===== src/rtl/decode_reg_read_stage.sv =====
// Decode / register-read stage: picks source indices, reads the register
// file, forwards writeback results, stalls on scoreboard hazards and holds
// the operands in an output register toward execute.

package decode_pkg;
  localparam int INSTR_REG_W = 5;

  localparam logic [6:0] OPCODE_OP     = 7'b0110011;
  localparam logic [6:0] OPCODE_LUI    = 7'b0110111;
  localparam logic [6:0] OPCODE_SYSTEM = 7'b1110011;

  typedef enum logic {CSR_SEL_REG = 1'b0, CSR_SEL_IMM = 1'b1} csr_sel_e;

  typedef struct packed {
    csr_sel_e    input_select;
    logic [11:0] addr;
  } csr_t;

  typedef struct packed {
    logic [INSTR_REG_W-1:0] rs2;
    logic [INSTR_REG_W-1:0] rs1;
    logic [INSTR_REG_W-1:0] rd;
  } r_instr_t;

  typedef struct packed {
    r_instr_t r_instr;
  } params_t;

  typedef struct packed {
    logic [6:0]  opcode;
    csr_t        csr;
    params_t     params;
    logic [31:0] imm;
  } instr_packet;
endpackage

// One source operand: x0 forcing, writeback bypass and hazard detection.
module decode_operand_sel #(
  parameter int XLEN       = 32,
  parameter int REG_ADDR_W = 5,
  parameter int NUM_WB     = 2
) (
  input  logic [REG_ADDR_W-1:0]             idx_i,
  input  logic                              pend_i,
  input  logic [XLEN-1:0]                   rf_data_i,
  input  logic [NUM_WB-1:0]                 wb_valid_i,
  input  logic [NUM_WB-1:0][REG_ADDR_W-1:0] wb_rd_i,
  input  logic [NUM_WB-1:0][XLEN-1:0]       wb_data_i,
  output logic [XLEN-1:0]                   data_o,
  output logic                              busy_o
);
  logic hit;

  // Lowest-numbered matching writeback port beats the register file; x0 is 0.
  always_comb begin
    hit    = 1'b0;
    data_o = rf_data_i;
    for (int k = 0; k < NUM_WB; k++) begin
      if (!hit && wb_valid_i[k] && (wb_rd_i[k] == idx_i)) begin
        hit    = 1'b1;
        data_o = wb_data_i[k];
      end
    end
    if (idx_i == '0) data_o = '0;
  end

  // Pending producer with no bypass this cycle blocks the source.
  assign busy_o = (idx_i != '0) && pend_i && !hit;
endmodule

module decode_reg_read_stage
  import decode_pkg::*;
#(
  parameter int XLEN       = 32,
  parameter int REG_ADDR_W = 5,
  parameter int NUM_WB     = 2
) (
  input  logic                              clk,
  input  logic                              rst_n,
  input  logic                              flush,
  input  logic                              in_valid,
  output logic                              in_ready,
  input  instr_packet                       in_instr,
  input  logic                              in_uses_rs2,
  input  logic                              in_writes_rd,
  output logic [REG_ADDR_W-1:0]             rf_raddr1,
  output logic [REG_ADDR_W-1:0]             rf_raddr2,
  input  logic [XLEN-1:0]                   rf_rdata1,
  input  logic [XLEN-1:0]                   rf_rdata2,
  input  logic [NUM_WB-1:0]                 wb_valid,
  input  logic [NUM_WB-1:0][REG_ADDR_W-1:0] wb_rd,
  input  logic [NUM_WB-1:0][XLEN-1:0]       wb_data,
  output logic                              out_valid,
  input  logic                              out_ready,
  output instr_packet                       out_instr,
  output logic [REG_ADDR_W-1:0]             out_rs1,
  output logic [REG_ADDR_W-1:0]             out_rs2,
  output logic [XLEN-1:0]                   out_rs1_data,
  output logic [XLEN-1:0]                   out_rs2_data
);
  localparam int NREG = 2**REG_ADDR_W;

  logic [1:0][REG_ADDR_W-1:0] src_idx;
  logic [1:0][XLEN-1:0]       src_rf;
  logic [1:0][XLEN-1:0]       src_data;
  logic [1:0]                 src_busy;
  logic [REG_ADDR_W-1:0]      rd_idx;
  logic                       rs1_zero;
  logic                       hazard;
  logic                       accept;

  logic [NREG-1:0]            sb_q, sb_d;
  logic                       out_valid_q;
  instr_packet                out_instr_q;
  logic [REG_ADDR_W-1:0]      out_rs1_q, out_rs2_q;
  logic [XLEN-1:0]            out_rs1_data_q, out_rs2_data_q;

  // LUI and immediate-form CSR ops have no rs1; their rs1 field is not a register.
  always_comb begin
    rs1_zero   = (in_instr.opcode == OPCODE_LUI) ||
                 ((in_instr.opcode == OPCODE_SYSTEM) &&
                  (in_instr.csr.input_select == CSR_SEL_IMM));
    src_idx[0] = rs1_zero ? '0 : in_instr.params.r_instr.rs1[REG_ADDR_W-1:0];
    src_idx[1] = in_instr.params.r_instr.rs2[REG_ADDR_W-1:0];
    rd_idx     = in_instr.params.r_instr.rd[REG_ADDR_W-1:0];
  end

  assign rf_raddr1 = src_idx[0];
  assign rf_raddr2 = src_idx[1];
  assign src_rf[0] = rf_rdata1;
  assign src_rf[1] = rf_rdata2;

  for (genvar s = 0; s < 2; s++) begin : g_src
    decode_operand_sel #(
      .XLEN      (XLEN),
      .REG_ADDR_W(REG_ADDR_W),
      .NUM_WB    (NUM_WB)
    ) u_sel (
      .idx_i     (src_idx[s]),
      .pend_i    (sb_q[src_idx[s]]),
      .rf_data_i (src_rf[s]),
      .wb_valid_i(wb_valid),
      .wb_rd_i   (wb_rd),
      .wb_data_i (wb_data),
      .data_o    (src_data[s]),
      .busy_o    (src_busy[s])
    );
  end

  assign hazard   = src_busy[0] | (in_uses_rs2 & src_busy[1]);
  assign in_ready = !hazard && (!out_valid_q || out_ready) && !flush;
  assign accept   = in_valid && in_ready;

  // Scoreboard next state: clears first, new producer set wins, flush wipes all.
  always_comb begin
    sb_d = sb_q;
    for (int k = 0; k < NUM_WB; k++) begin
      if (wb_valid[k]) sb_d[wb_rd[k]] = 1'b0;
    end
    if (accept && in_writes_rd && (rd_idx != '0)) sb_d[rd_idx] = 1'b1;
    if (flush) sb_d = '0;
    sb_d[0] = 1'b0;
  end

  // Scoreboard register.
  always_ff @(posedge clk or negedge rst_n) begin
    if (!rst_n) sb_q <= '0;
    else        sb_q <= sb_d;
  end

  // Output register: load on accept, hold under backpressure, drop when drained.
  always_ff @(posedge clk or negedge rst_n) begin
    if (!rst_n) begin
      out_valid_q    <= 1'b0;
      out_instr_q    <= '0;
      out_rs1_q      <= '0;
      out_rs2_q      <= '0;
      out_rs1_data_q <= '0;
      out_rs2_data_q <= '0;
    end else if (flush) begin
      out_valid_q    <= 1'b0;
    end else if (accept) begin
      out_valid_q    <= 1'b1;
      out_instr_q    <= in_instr;
      out_rs1_q      <= src_idx[0];
      out_rs2_q      <= src_idx[1];
      out_rs1_data_q <= src_data[0];
      out_rs2_data_q <= src_data[1];
    end else if (out_ready) begin
      out_valid_q    <= 1'b0;
    end
  end

  assign out_valid    = out_valid_q;
  assign out_instr    = out_instr_q;
  assign out_rs1      = out_rs1_q;
  assign out_rs2      = out_rs2_q;
  assign out_rs1_data = out_rs1_data_q;
  assign out_rs2_data = out_rs2_data_q;
endmodule


===== config.mk =====
export PLATFORM = asap7
export DESIGN_NAME = decode_reg_read_stage
export DESIGN_NICKNAME = d
export VERILOG_FILES = /design/src/rtl/decode_reg_read_stage.sv
export SDC_FILE = /design/constraint.sdc
export NUM_CORES = 1
export LEC_CHECK = 0
export ABC_AREA = 1
export ABC_CLOCK_PERIOD_IN_PS = 580
export BUFFER_PORTS_ARGS = -buffer_cell BUFx2_ASAP7_75t_R
export CAP_MARGIN = 20
export CORE_MARGIN = 1
export CORE_UTILIZATION = 45
export CORNER = BC
export DETAILED_ROUTE_END_ITERATION = 12
export GPL_TIMING_DRIVEN = 0
export PLACE_DENSITY = 0.71
export SLEW_MARGIN = 25
export SYNTH_ARGS = -nofsm -noshare
export SYNTH_HDL_FRONTEND = slang
export SYNTH_SLANG_ARGS = --single-unit

===== constraint.sdc =====
# times in ps, capacitances in fF
create_clock -name clk -period 580 [get_ports clk]
set_input_delay 116 -clock clk [delete_from_list [all_inputs] [get_ports clk]]
set_output_delay 116 -clock clk [all_outputs]
set_load 1 [all_outputs]

==> reports/summary.md, run 1 <==
The tools report the via count of the first global-routing pass as 12640. Critical register-to-register path startpoint: sb_q[24]. After detailed routing, the number of vias per cell comes to 7.218.

The detailed-routing iteration count for the pre-antenna-repair pass came out at 4. The wire-length estimate of the detail-placed layout is 3896 um. Synthesis instantiated 36 different standard cells from the library. The tools report the overall global routing resource usage as 12.78%. The worst clock skew came out at 4.574 ps.

The portion of the post-synthesis area used by sequential elements came out at 38.86%. The final routed wirelength across all metal layers came out at 4794 um. The average wire length per cell after detail routing was 2.451 um; the area share of the largest cell type after synthesis was 38.86%.

The worst path uses 81.30% of the clock period. The synthesized design contains 168 register bits. The DRC violations left is 0. Detailed routing inserted a total of 14120 vias.

After floorplanning, the core was sized to cover 359.3 um^2. Each instance of the synthesized netlist takes up on average 0.1302 um^2. The final layout contains 2017 nets.

The TritonCTS buffer count was 17; the async set-or-reset flop fraction in the synthesized netlist was 100.0%. The sum of negative setup slack is 0 ps, and the power per unit of standard cell area is 7730 mW/mm^2. Cell with the most instances after synthesis: INVx1_ASAP7_75t_R. The clock period could shrink to 471.5 ps.

The maximum root-to-sink buffer count is 2. Post-CTS repair changed the size of 0 cells. Arrival time reported for the critical path endpoint: 356 ps. The pin slew with the least headroom to its limit was 143.2 ps; the maximum vdd ir drop was 3.559 mV. The pin count of the biggest net entering global routing was 63.

The floorplan step defined a die boundary enclosing 444.5 um^2. Setup violations remaining at the end of the flow were counted as 0. For the clock sink count, the log shows 168. Total power: 0.001603 W. After clock tree synthesis, the flow added hold-fix buffers numbering 0. The startpoint identified for the worst hold timing path is out_rs1_data[11].

STA classifies the critical path startpoint as an input pin. By count the netlist is led by 190 x INVx1_ASAP7_75t_R, 168 x DFFASRHQNx1_ASAP7_75t_R, 138 x NOR2x1_ASAP7_75t_R, 120 x AO21x1_ASAP7_75t_R, 91 x AND3x1_ASAP7_75t_R. The layout has 2046 filler cells. In this run, the number of DRC markers left after iteration 0 of detailed routing was 259. The residual antenna-violating net count after detailed routing was 0; the cell count after synthesis was 1259. 367 I/O pins were placed. Class of the tightest hold or removal check: flop to flop. Relative to the synthesized area, the layout overhead comes to 26.59%. At the later pin of the worst-skew pair, clock insertion delay measures 64 ps. TritonCTS built the clock tree. The final count of hold timing violations is 0, and the final-report max-slew violation count is 0.

Clock-pin slew was measured on the worst setup and hold paths at 13 ps. Summed over all cells, the static leakage comes to 101.5 nW. Port buffering added 356 buffers.

For the deepest level of the CTS H-tree, the log shows 4. The cell accounting for the most synthesized area is DFFASRHQNx1_ASAP7_75t_R. The startpoint of the worst setup timing path was in_instr[63]. For the fmax, the log shows 2.121 GHz.

Ranked by total cell area, the synthesized netlist is headed by DFFASRHQNx1_ASAP7_75t_R 39%, NOR2x1_ASAP7_75t_R 7.4%, AO21x1_ASAP7_75t_R 6.4%. The tools report the mapped cell area as 163.9 um^2. Setup repair after global routing left no endpoint under its margin. Of the cells placed in the final design, the portion with a size suffix greater than 1 is 33.43%. Among all flip-flop cells after synthesis, the most frequent one is DFFASRHQNx1_ASAP7_75t_R. Endpoint kind of the worst setup timing path: an output port. Global placement routability congestion: 0.6145. The tools report the number of warnings printed during yosys synthesis as 1. The cell sitting at the root of the clock tree is a BUFx4_ASAP7_75t_R. The relative slew slack is 55.26%, and the die boundary height is 21.08 um.

Row generation in the floorplan step produced 70 rows. X dimension of the die: 21.08 um. Of all nets on the critical path, the largest fanout is 10. The initial utilization of the core area, before any placement, comes to 45.61%. The overflow left after global routing was 0. The max-cap check violation count came out at 0. The run gives 7000 um as the global-route wire length before repair. The run finished with clean final reports. In this run the post-CTS setup repair buffer count came out at 0. The repair_antennas step left the layout with diodes totalling 0. Path type of the worst setup path: input pin to output port. Data on the critical path is required at its endpoint by 464 ps.
[critical path, cell delays in order]
cell and delay [ps]:
BUFx2_ASAP7_75t_R 13, INVx1_ASAP7_75t_R 7, NAND2x1_ASAP7_75t_R 9, NOR2x1_ASAP7_75t_R 19, NAND2x2_ASAP7_75t_R 17, OAI21x1_ASAP7_75t_R 12, BUFx3_ASAP7_75t_R 24, NAND2x1_ASAP7_75t_R 15
NAND3x1_ASAP7_75t_R 10, NOR3x1_ASAP7_75t_R 26, NOR2x2_ASAP7_75t_R 21, NAND2x1_ASAP7_75t_R 16, OAI21x1_ASAP7_75t_R 16, INVx1_ASAP7_75t_R 10, BUFx2_ASAP7_75t_R 15
[sequential cells by signal, summed over array words and instances (netlist names)]
name / count
out_instr: 62
out_rs1: 5
out_rs1_data: 32
out_rs2: 5
out_rs2_data: 32
out_valid: 1
sb_q: 31
[cells by family (layout without fill, tap and decap cells)]
logic type | Yosys count | count (layout) | share of synthesized area, %
and+or+nand+nor | 382 | 382 | 22.51
DFF | 168 | 168 | 38.86
xor gates and xnor gates | 16 | 16 | 1.575
other | 1 | 168 | 0.02669
buffers and inverters | 288 | 678 | 9.814
AOI/OAI and AO/OA | 404 | 404 | 27.21
[layer usage]
metal  wire (um)  vias to the layer above  GRT usage [%]
M5           357                        0          5.653
M1             -                     5115              -
M4           613                      299          3.500
M3          2183                     1237          24.53
M7             0                        -              0
M6             0                        0              0
M2          1639                     7467          29.33
[area by class of cell]
class,count,area [um^2],share of cell area (%)
multi-input combinational,802,84.05,40.52
sequential,168,63.69,30.70
timing repair buffer,358,26.64,12.84
inverter,193,8.515,4.105
buffer,95,7.567,3.648
tie,168,7.348,3.543
clock buffer,23,4.432,2.137
tap,140,4.082,1.968
clock inverter,9,1.108,0.5342
[final timing paths]
path | to | slack, ps | cells past startpoint
worst max-delay path | in_ready | 108 | 15
worst max register to register | sb_q[29] | 302 | 12
worst min register to register | out_rs1_data[11] | 49 | 3
max in group asynchronous | out_instr[18] | 423 | 2
min in group asynchronous | out_rs2_data[30] | 58 | 1
worst min-delay path | out_rs1_data[11] | 49 | 3
[power by group]
group	internal, W	switching [W]
registers	0.000518	0.0000745
clock network	0.000223	0.000180
logic	0.000309	0.000299
total	0.00105	0.000553
[layout by cell type (no fill, tap or decap), types with 2 or more instances in the layout]
cell	instances
AND3x1_ASAP7_75t_R	91
NAND3x1_ASAP7_75t_R	39
BUFx3_ASAP7_75t_R	7
OA21x2_ASAP7_75t_R	50
OAI21x1_ASAP7_75t_R	84
AOI211x1_ASAP7_75t_R	2
BUFx2_ASAP7_75t_R	433
BUFx8_ASAP7_75t_R	3
NOR2x2_ASAP7_75t_R	2
NAND2x2_ASAP7_75t_R	2
DFFASRHQNx1_ASAP7_75t_R	168
AND2x2_ASAP7_75t_R	44
BUFx12_ASAP7_75t_R	2
AO32x1_ASAP7_75t_R	23
AO221x1_ASAP7_75t_R	35
BUFx6f_ASAP7_75t_R	2
NOR3x1_ASAP7_75t_R	2
AOI21x1_ASAP7_75t_R	52
NOR2x1_ASAP7_75t_R	138
AO22x1_ASAP7_75t_R	32
XNOR2x2_ASAP7_75t_R	6
INVx3_ASAP7_75t_R	2
XOR2x2_ASAP7_75t_R	9
AO21x1_ASAP7_75t_R	120
BUFx10_ASAP7_75t_R	16
INVx1_ASAP7_75t_R	190
NAND2x1_ASAP7_75t_R	60
BUFx16f_ASAP7_75t_R	2
TIEHIx1_ASAP7_75t_R	168
INVx5_ASAP7_75t_R	6
OA211x2_ASAP7_75t_R	3
INVx4_ASAP7_75t_R	2
BUFx4f_ASAP7_75t_R	9
[stage by stage]
step	hold WS, ps	util (%)	instance area, um^2	worst slack [ps]	instances
finish	49.40	57.74	207.4	108.5	1956
global route	51.31	57.74	207.4	94.69	1956
CTS	49.80	57.74	207.4	109.4	1956
detailed placement	49.30	56.20	201.9	109.8	1924
global placement	49.02	56.01	201.2	112.2	1922
floorplan	49.85	-	171.2	172.3	1426
(Power assumes the default switching activity.)
==> run 2: changes to the inputs <==
Settings changed: ABC_CLOCK_PERIOD_IN_PS 580 to 398, PLACE_DENSITY 0.71 to 0.74.
Clock period 580 ps to 398 ps, I/O delays scaled along.
==> reports/summary.md, run 2 (synthesis gave the netlist of run 1 again) <==
The number of top-level design ports was 367. In this run, CTS created clock tree buffers numbering 17. The HPWL after detailed placement is 3923 um. Along the worst path, the maximum fanout reaches 10. At the worst endpoint, the arrival time is 308 ps. The library cell used most frequently in the layout, excluding fill and tap cells, is BUFx2_ASAP7_75t_R.

The min-delay analysis places its worst path in the category input pin to async pin. Across all hold checks on the routed design, the worst slack comes to 16.71 ps. Routed via count divided by cell count: 7.129. The maximum root-to-sink buffer count was 2; the starting density of the core was 45.61%. Buffers inserted to repair hold after CTS numbered 0. The run finished with clean final reports. The critical path is of the input pin to output port type. The internal portion of the total power is 0.001498 W. The worst path meets setup with 10.44 ps of slack. Detailed routing placed a total of 662 um of wire on M4. Net switching is 35.48% of the power.

The tools report the layout filler cell count as 2046. Timing analysis after detailed placement gives a worst setup slack of -12.02 ps. The detailed router placed 13950 vias in this run. After detailed routing, the number of remaining DRC violations is 0.

The number of nets in the layout is 2018, and the final routed wirelength across all metal layers is 4809 um. Final count of hold timing violations: 0. The logs give 0 for the final-report max-slew violation count and 0 for the max-cap check violation count. CTS built an H-tree with a depth of 4. The run gives 5 as the detailed-routing iteration count for the pre-antenna-repair pass. The data required time of the worst path was 318 ps. Excluding fillers, the count of instances in the completed layout stands at 1957.

The instance area after placement came out at 201.9 um^2. The post-route netlist has 33.52% of its cells at a drive strength greater than 1. For this run the aggregate overflow at the end of global routing stands at 0. After layout, the minimum clock period comes to 387.6 ps.

Power spread over the standard cell area amounts to 11160 mW/mm^2. The tools report the later-pin clock latency in the skew report as 65 ps. The worst setup path is captured at an output port.

Setup repair after global routing left no endpoint under its margin. Across the VDD grid, the largest voltage drop is 3.444 mV. For the pin with the worst max-slew slack, the measured transition is 123.6 ps.

The tools report the root buffer cell as BUFx4_ASAP7_75t_R. In the final routing, the length of wire on M2 measures 1547 um. The flip-flop count of the largest register after layout was 62; the antenna diode count was 0. The worst clock skew was 4.090 ps; the part of the total power dissipated in sequential elements was 37.2%. The floorplan has 70 rows.

The count of buffers from port buffering was 356; the violation count after the first detailed-routing iteration was 281. For this design the total switching power over the nets is 0.0008236 W. The combinational power share came out at 38.3%. The x dimension of the die is 21.08 um, and the final design area excluding fillers is 208.1 um^2.

The global placement routability congestion was 0.6341. The fmax was 2.580 GHz; the sum of negative setup slack was 0 ps. The via count of the first global-routing pass is 12930, and the count of placed standard cells including taps is 1924. Detailed routing placed a total of 2239 um of wire on M3. The die area was 444.5 um^2; the pin count of the biggest net entering global routing was 73. Of the total power, the clock network draws 24.5%. The tools report the element type at the critical path start as an input pin. The analysis attributes to cell leakage a power of 101.5 nW.

The overall global routing resource usage came out at 12.81%. The die boundary height is 21.08 um. In the layout the commonest cells are 433 x BUFx2_ASAP7_75t_R, 190 x INVx1_ASAP7_75t_R, 168 x DFFASRHQNx1_ASAP7_75t_R, 168 x TIEHIx1_ASAP7_75t_R, 138 x NOR2x1_ASAP7_75t_R.

The tools report the global-route wire length before repair as 6985 um. TritonCTS built the clock tree. Clock-pin slew was measured on the worst setup and hold paths at 13 ps. Compared with the post-synthesis result, the final layout area differs by 26.99%.

The region available for standard cell placement spans 359.3 um^2. The average wire length per cell after detail routing is 2.457 um. Headroom to the max-slew limit came out at 61.37%. Setup violations remaining at the end of the flow were counted as 0. Dividing the final minimum period by the clock period gives 97.38%. In this run the remaining antenna-violating nets after routing total 0. The tools report the clock sink count as 168.
==> run 2: changes by cell type in the layout (fill, tap and decap cells not counted), sizes merged <==
| cell | delta |
|---|---|
| BUF | -2 |
| CKINVDC | +3 |
==> run 2: through the flow <==
step	util, %	power, W
detailed placement	56.20	0.001762
global route	57.93	0.002396
floorplan	-	0.001419
global placement	56.01	0.001754
CTS	57.85	0.002329
finish	57.93	0.002321
==> run 2: area by class of cell <==
cell class | instances | area (um^2) | area share [%]
well taps | 140 | 4.082 | 1.962
inverters | 193 | 8.515 | 4.092
plain buffers | 95 | 7.625 | 3.664
clock buffers | 20 | 3.849 | 1.850
clock inverters | 12 | 2.085 | 1.002
repair buffers | 359 | 26.73 | 12.84
tie cells | 168 | 7.348 | 3.531
multi-input cells | 802 | 84.18 | 40.45
flip-flops and latches | 168 | 63.69 | 30.60
==> run 2: path summary, 6_finish.rpt <==
check,endpoint,start,slack (ps),depth (start not counted)
worst max-delay path,in_ready,in_instr[42],10,11
worst min-delay path,out_rs2_data[27],rst_n,17,1
worst max register to register,sb_q[30],sb_q[11],124,12
worst min register to register,out_rs1_data[13],out_rs1_data[13],49,3
max in group asynchronous,out_instr[8],rst_n,290,2
min in group clk,out_instr[20],in_instr[20],25,2
==> run 2: what timing repair did <==
| action | in CTS | in global routing |
|---|---|---|
| setup buffers | 0 | 1 |
| endpoints found under the setup margin | 0 | 1 |
| endpoints found under the hold margin | 0 | 0 |
| resized for setup | 0 | 3 |
==> run 2: critical path, cell delays in order <==
cell and delay (ps):
BUFx2_ASAP7_75t_R 24, XNOR2x2_ASAP7_75t_R 27, AND3x1_ASAP7_75t_R 37, AND2x2_ASAP7_75t_R 25, NOR2x1_ASAP7_75t_R 27, NAND2x1_ASAP7_75t_R 18
AOI21x1_ASAP7_75t_R 9, AOI21x1_ASAP7_75t_R 12, OAI21x1_ASAP7_75t_R 17, INVx1_ASAP7_75t_R 9, BUFx2_ASAP7_75t_R 14
==> run 2: power by group through the flow <==
stage | combinational [W] | clock [W] | sequential, W
floorplan | 0.000556 | 0 | 0.000863
global placement | 0.000878 | 0 | 0.000877
detailed placement | 0.000887 | 0 | 0.000876
CTS | 0.000890 | 0.000575 | 0.000864
global route | 0.000931 | 0.000593 | 0.000873
finish | 0.000888 | 0.000569 | 0.000864
==> run 2: metal layers <==
layer | up-vias | part of all wire, % | GRT usage [%]
M6 | 0 | 0 | 0
M3 | 1159 | 47 | 25.60
M2 | 7367 | 32 | 27.27
M7 | - | 0 | 0
M5 | 0 | 7.5 | 5.495
M4 | 310 | 14 | 4.584
M1 | 5116 | - | -
==> run 3: changes to the inputs <==
Settings changed: CORE_MARGIN 1 to default, RECOVER_POWER from default to 50.
==> reports/summary.md, run 3 (synthesis gave the netlist of run 1 again) <==
The run finished with clean final reports. For the pin with the worst max-slew slack, the measured transition is 262.7 ps. In the layout the commonest cells are 436 x BUFx2_ASAP7_75t_R, 190 x INVx1_ASAP7_75t_R, 168 x DFFASRHQNx1_ASAP7_75t_R, 168 x TIEHIx1_ASAP7_75t_R, 138 x NOR2x1_ASAP7_75t_R. The final count of hold timing violations is 0, and the violation count after the first detailed-routing iteration is 283. The clock sink count came out at 168.

Dividing the detail-routed wire length by the instance count gives 2.458 um. The worst pin sits at a relative slew slack of 17.89%. Final design area excluding fillers: 207.6 um^2. Final-report max-slew violation count: 0. Setup repair after global routing left no endpoint under its margin. The startpoint of the worst setup timing path was in_instr[42]. In this run, placement finished with an instance count of 1924. The first detailed-routing pass ran for 5 iterations. The register with the most flip-flops in the layout has 62 of them.

The tools report the detailed placement HPWL as 3923 um. Global routing finished with a remaining overflow of 0. Global routing consumed, over all layers together, 12.81% of the routing resources. Between clock sinks in the finished design, the worst skew comes to 4.090 ps. The floorplan step defined a core boundary enclosing 359.3 um^2.

The setup-violating endpoint count in the final report came out at 0. Measured along the y axis, the die boundary spans 21.08 um. Critical register-to-register path startpoint: sb_q[11]. The final critical path takes up 97.38% of the cycle. The data required time of the worst path was 318 ps.

The max-cap check violation count was 0. Instance area after placement: 201.9 um^2. The residual antenna-violating net count after detailed routing came out at 0.

The deepest level of the CTS H-tree is 4, and the area added between synthesis and finish is 26.67%. The critical path in this run is classified as input pin to output port. Class of the tightest hold or removal check: input pin to async pin. The tools report the root buffer cell as BUFx4_ASAP7_75t_R. After clock tree synthesis, the clock-pin slew on the worst setup and hold paths is 13 ps. For this configuration, the core starts out at a cell density of 45.61%. The maximum root-to-sink buffer count was 2; the routed via count divided by cell count was 7.132. The worst setup path is captured at an output port.

Buffers inserted during clock tree synthesis total 17. Via count of the first global-routing pass: 12930. For the die area, the log shows 444.5 um^2.

The number of nets in the layout came out at 2018. TritonCTS built the clock tree. The arrival time reported for the critical path endpoint is 308 ps, and the highest fanout seen on the critical path is 10. The power per unit of standard cell area is 11180 mW/mm^2, and the maximum vdd ir drop is 3.446 mV. The tools report the global placement routability congestion as 0.6341.

The tools report the element type at the critical path start as an input pin. The final route contains 13960 vias. After floorplanning, the core was divided into 70 placement rows. The count of buffers from port buffering was 356.

The clock reaches the later pin of the worst-skew pair after 65 ps. The number of standard cells in the layout, taps in and fillers out was 1957. The DRC violations left is 0, and the final routed wirelength across all metal layers is 4810 um. The pin count of the biggest net entering global routing is 73.

The die is 21.08 um wide. The run gives 100.9 nW as the leakage power of the design. For the fmax, the log shows 2.580 GHz. In the final layout, the multi-input gates occupy 84.18 um^2.

Fill cells in the final layout number 2048. The post-route minimum period is 387.6 ps. 0 antenna diodes ended up in the layout. The first global-routing pass estimated 6985 um of wire. The area taken by flip-flops and latches came out at 63.69 um^2.

367 I/O pins were placed. Of the cells placed in the final design, the portion with a size suffix greater than 1 is 33.52%. Leaving out fill and tap cells, the most frequent cell in the layout is BUFx2_ASAP7_75t_R.
-- run 3: final cells by class --
cell class	count	share of cell area, %
multi-input cells	802	40.56
flip-flops and latches	168	30.68
repair buffers	359	12.62
inverters	193	4.102
plain buffers	95	3.674
tie cells	168	3.540
well taps	140	1.967
clock buffers	20	1.854
clock inverters	12	1.004
-- run 3: final timing paths --
kind                                    endpoint  slack, ps  cells after the start
worst max-delay path                    in_ready         10                     11
worst min-delay path            out_rs2_data[27]         25                      1
worst max register to register          sb_q[30]        124                     12
worst min register to register  out_rs1_data[13]         49                      3
max in group asynchronous           out_instr[8]        212                      2
min in group clk                   out_instr[20]         25                      2
-- run 3: what timing repair did --
action | in CTS | in global routing
setup buffers | 0 | 1
endpoints found under the setup margin | 0 | 1
hold buffers | 0 | 0
gates resized for setup | 0 | 3
-- run 3: routing by layer --
layer  up-vias  track usage, %  wire length (um)
M1        5116               -                 -
M3        1154           25.60              2240
M7           -               0                 0
M6           0               0                 0
M4         310           4.584               659
M2        7378           27.27              1550
M5           0           5.495               359
-- run 3: through the flow --
| stage | util, % | power [W] | setup slack (ps) | hold WS, ps | setup TNS [ps] |
|---|---|---|---|---|---|
| CTS | 57.85 | 0.002329 | 2.277 | 16.96 | 0 |
| finish | 57.78 | 0.002320 | 10.43 | 24.85 | 0 |
| global placement | 56.01 | 0.001754 | -8.848 | 49.07 | -485.1 |
| detailed placement | 56.20 | 0.001762 | -12.02 | 49.07 | -791.3 |
| floorplan | - | 0.001419 | 55.53 | 49.85 | 0 |
| global route | 57.78 | 0.002395 | 1.125 | 20.18 | 0 |
-- run 3: worst max-delay path, stage by stage --
cell,delay (ps)
BUFx2_ASAP7_75t_R,24
XNOR2x2_ASAP7_75t_R,27
AND3x1_ASAP7_75t_R,37
AND2x2_ASAP7_75t_R,25
NOR2x1_ASAP7_75t_R,27
NAND2x1_ASAP7_75t_R,18
AOI21x1_ASAP7_75t_R,9
AOI21x1_ASAP7_75t_R,12
OAI21x1_ASAP7_75t_R,17
INVx1_ASAP7_75t_R,9
BUFx2_ASAP7_75t_R,14
-- run 3: power breakdown --
| part | leakage, nW | switching, W | internal (W) |
|---|---|---|---|
| Sequential | 18.8 | 0.000109 | 0.000756 |
| Clock | 4.62 | 0.000277 | 0.000293 |
| Combinational | 77.5 | 0.000438 | 0.000448 |
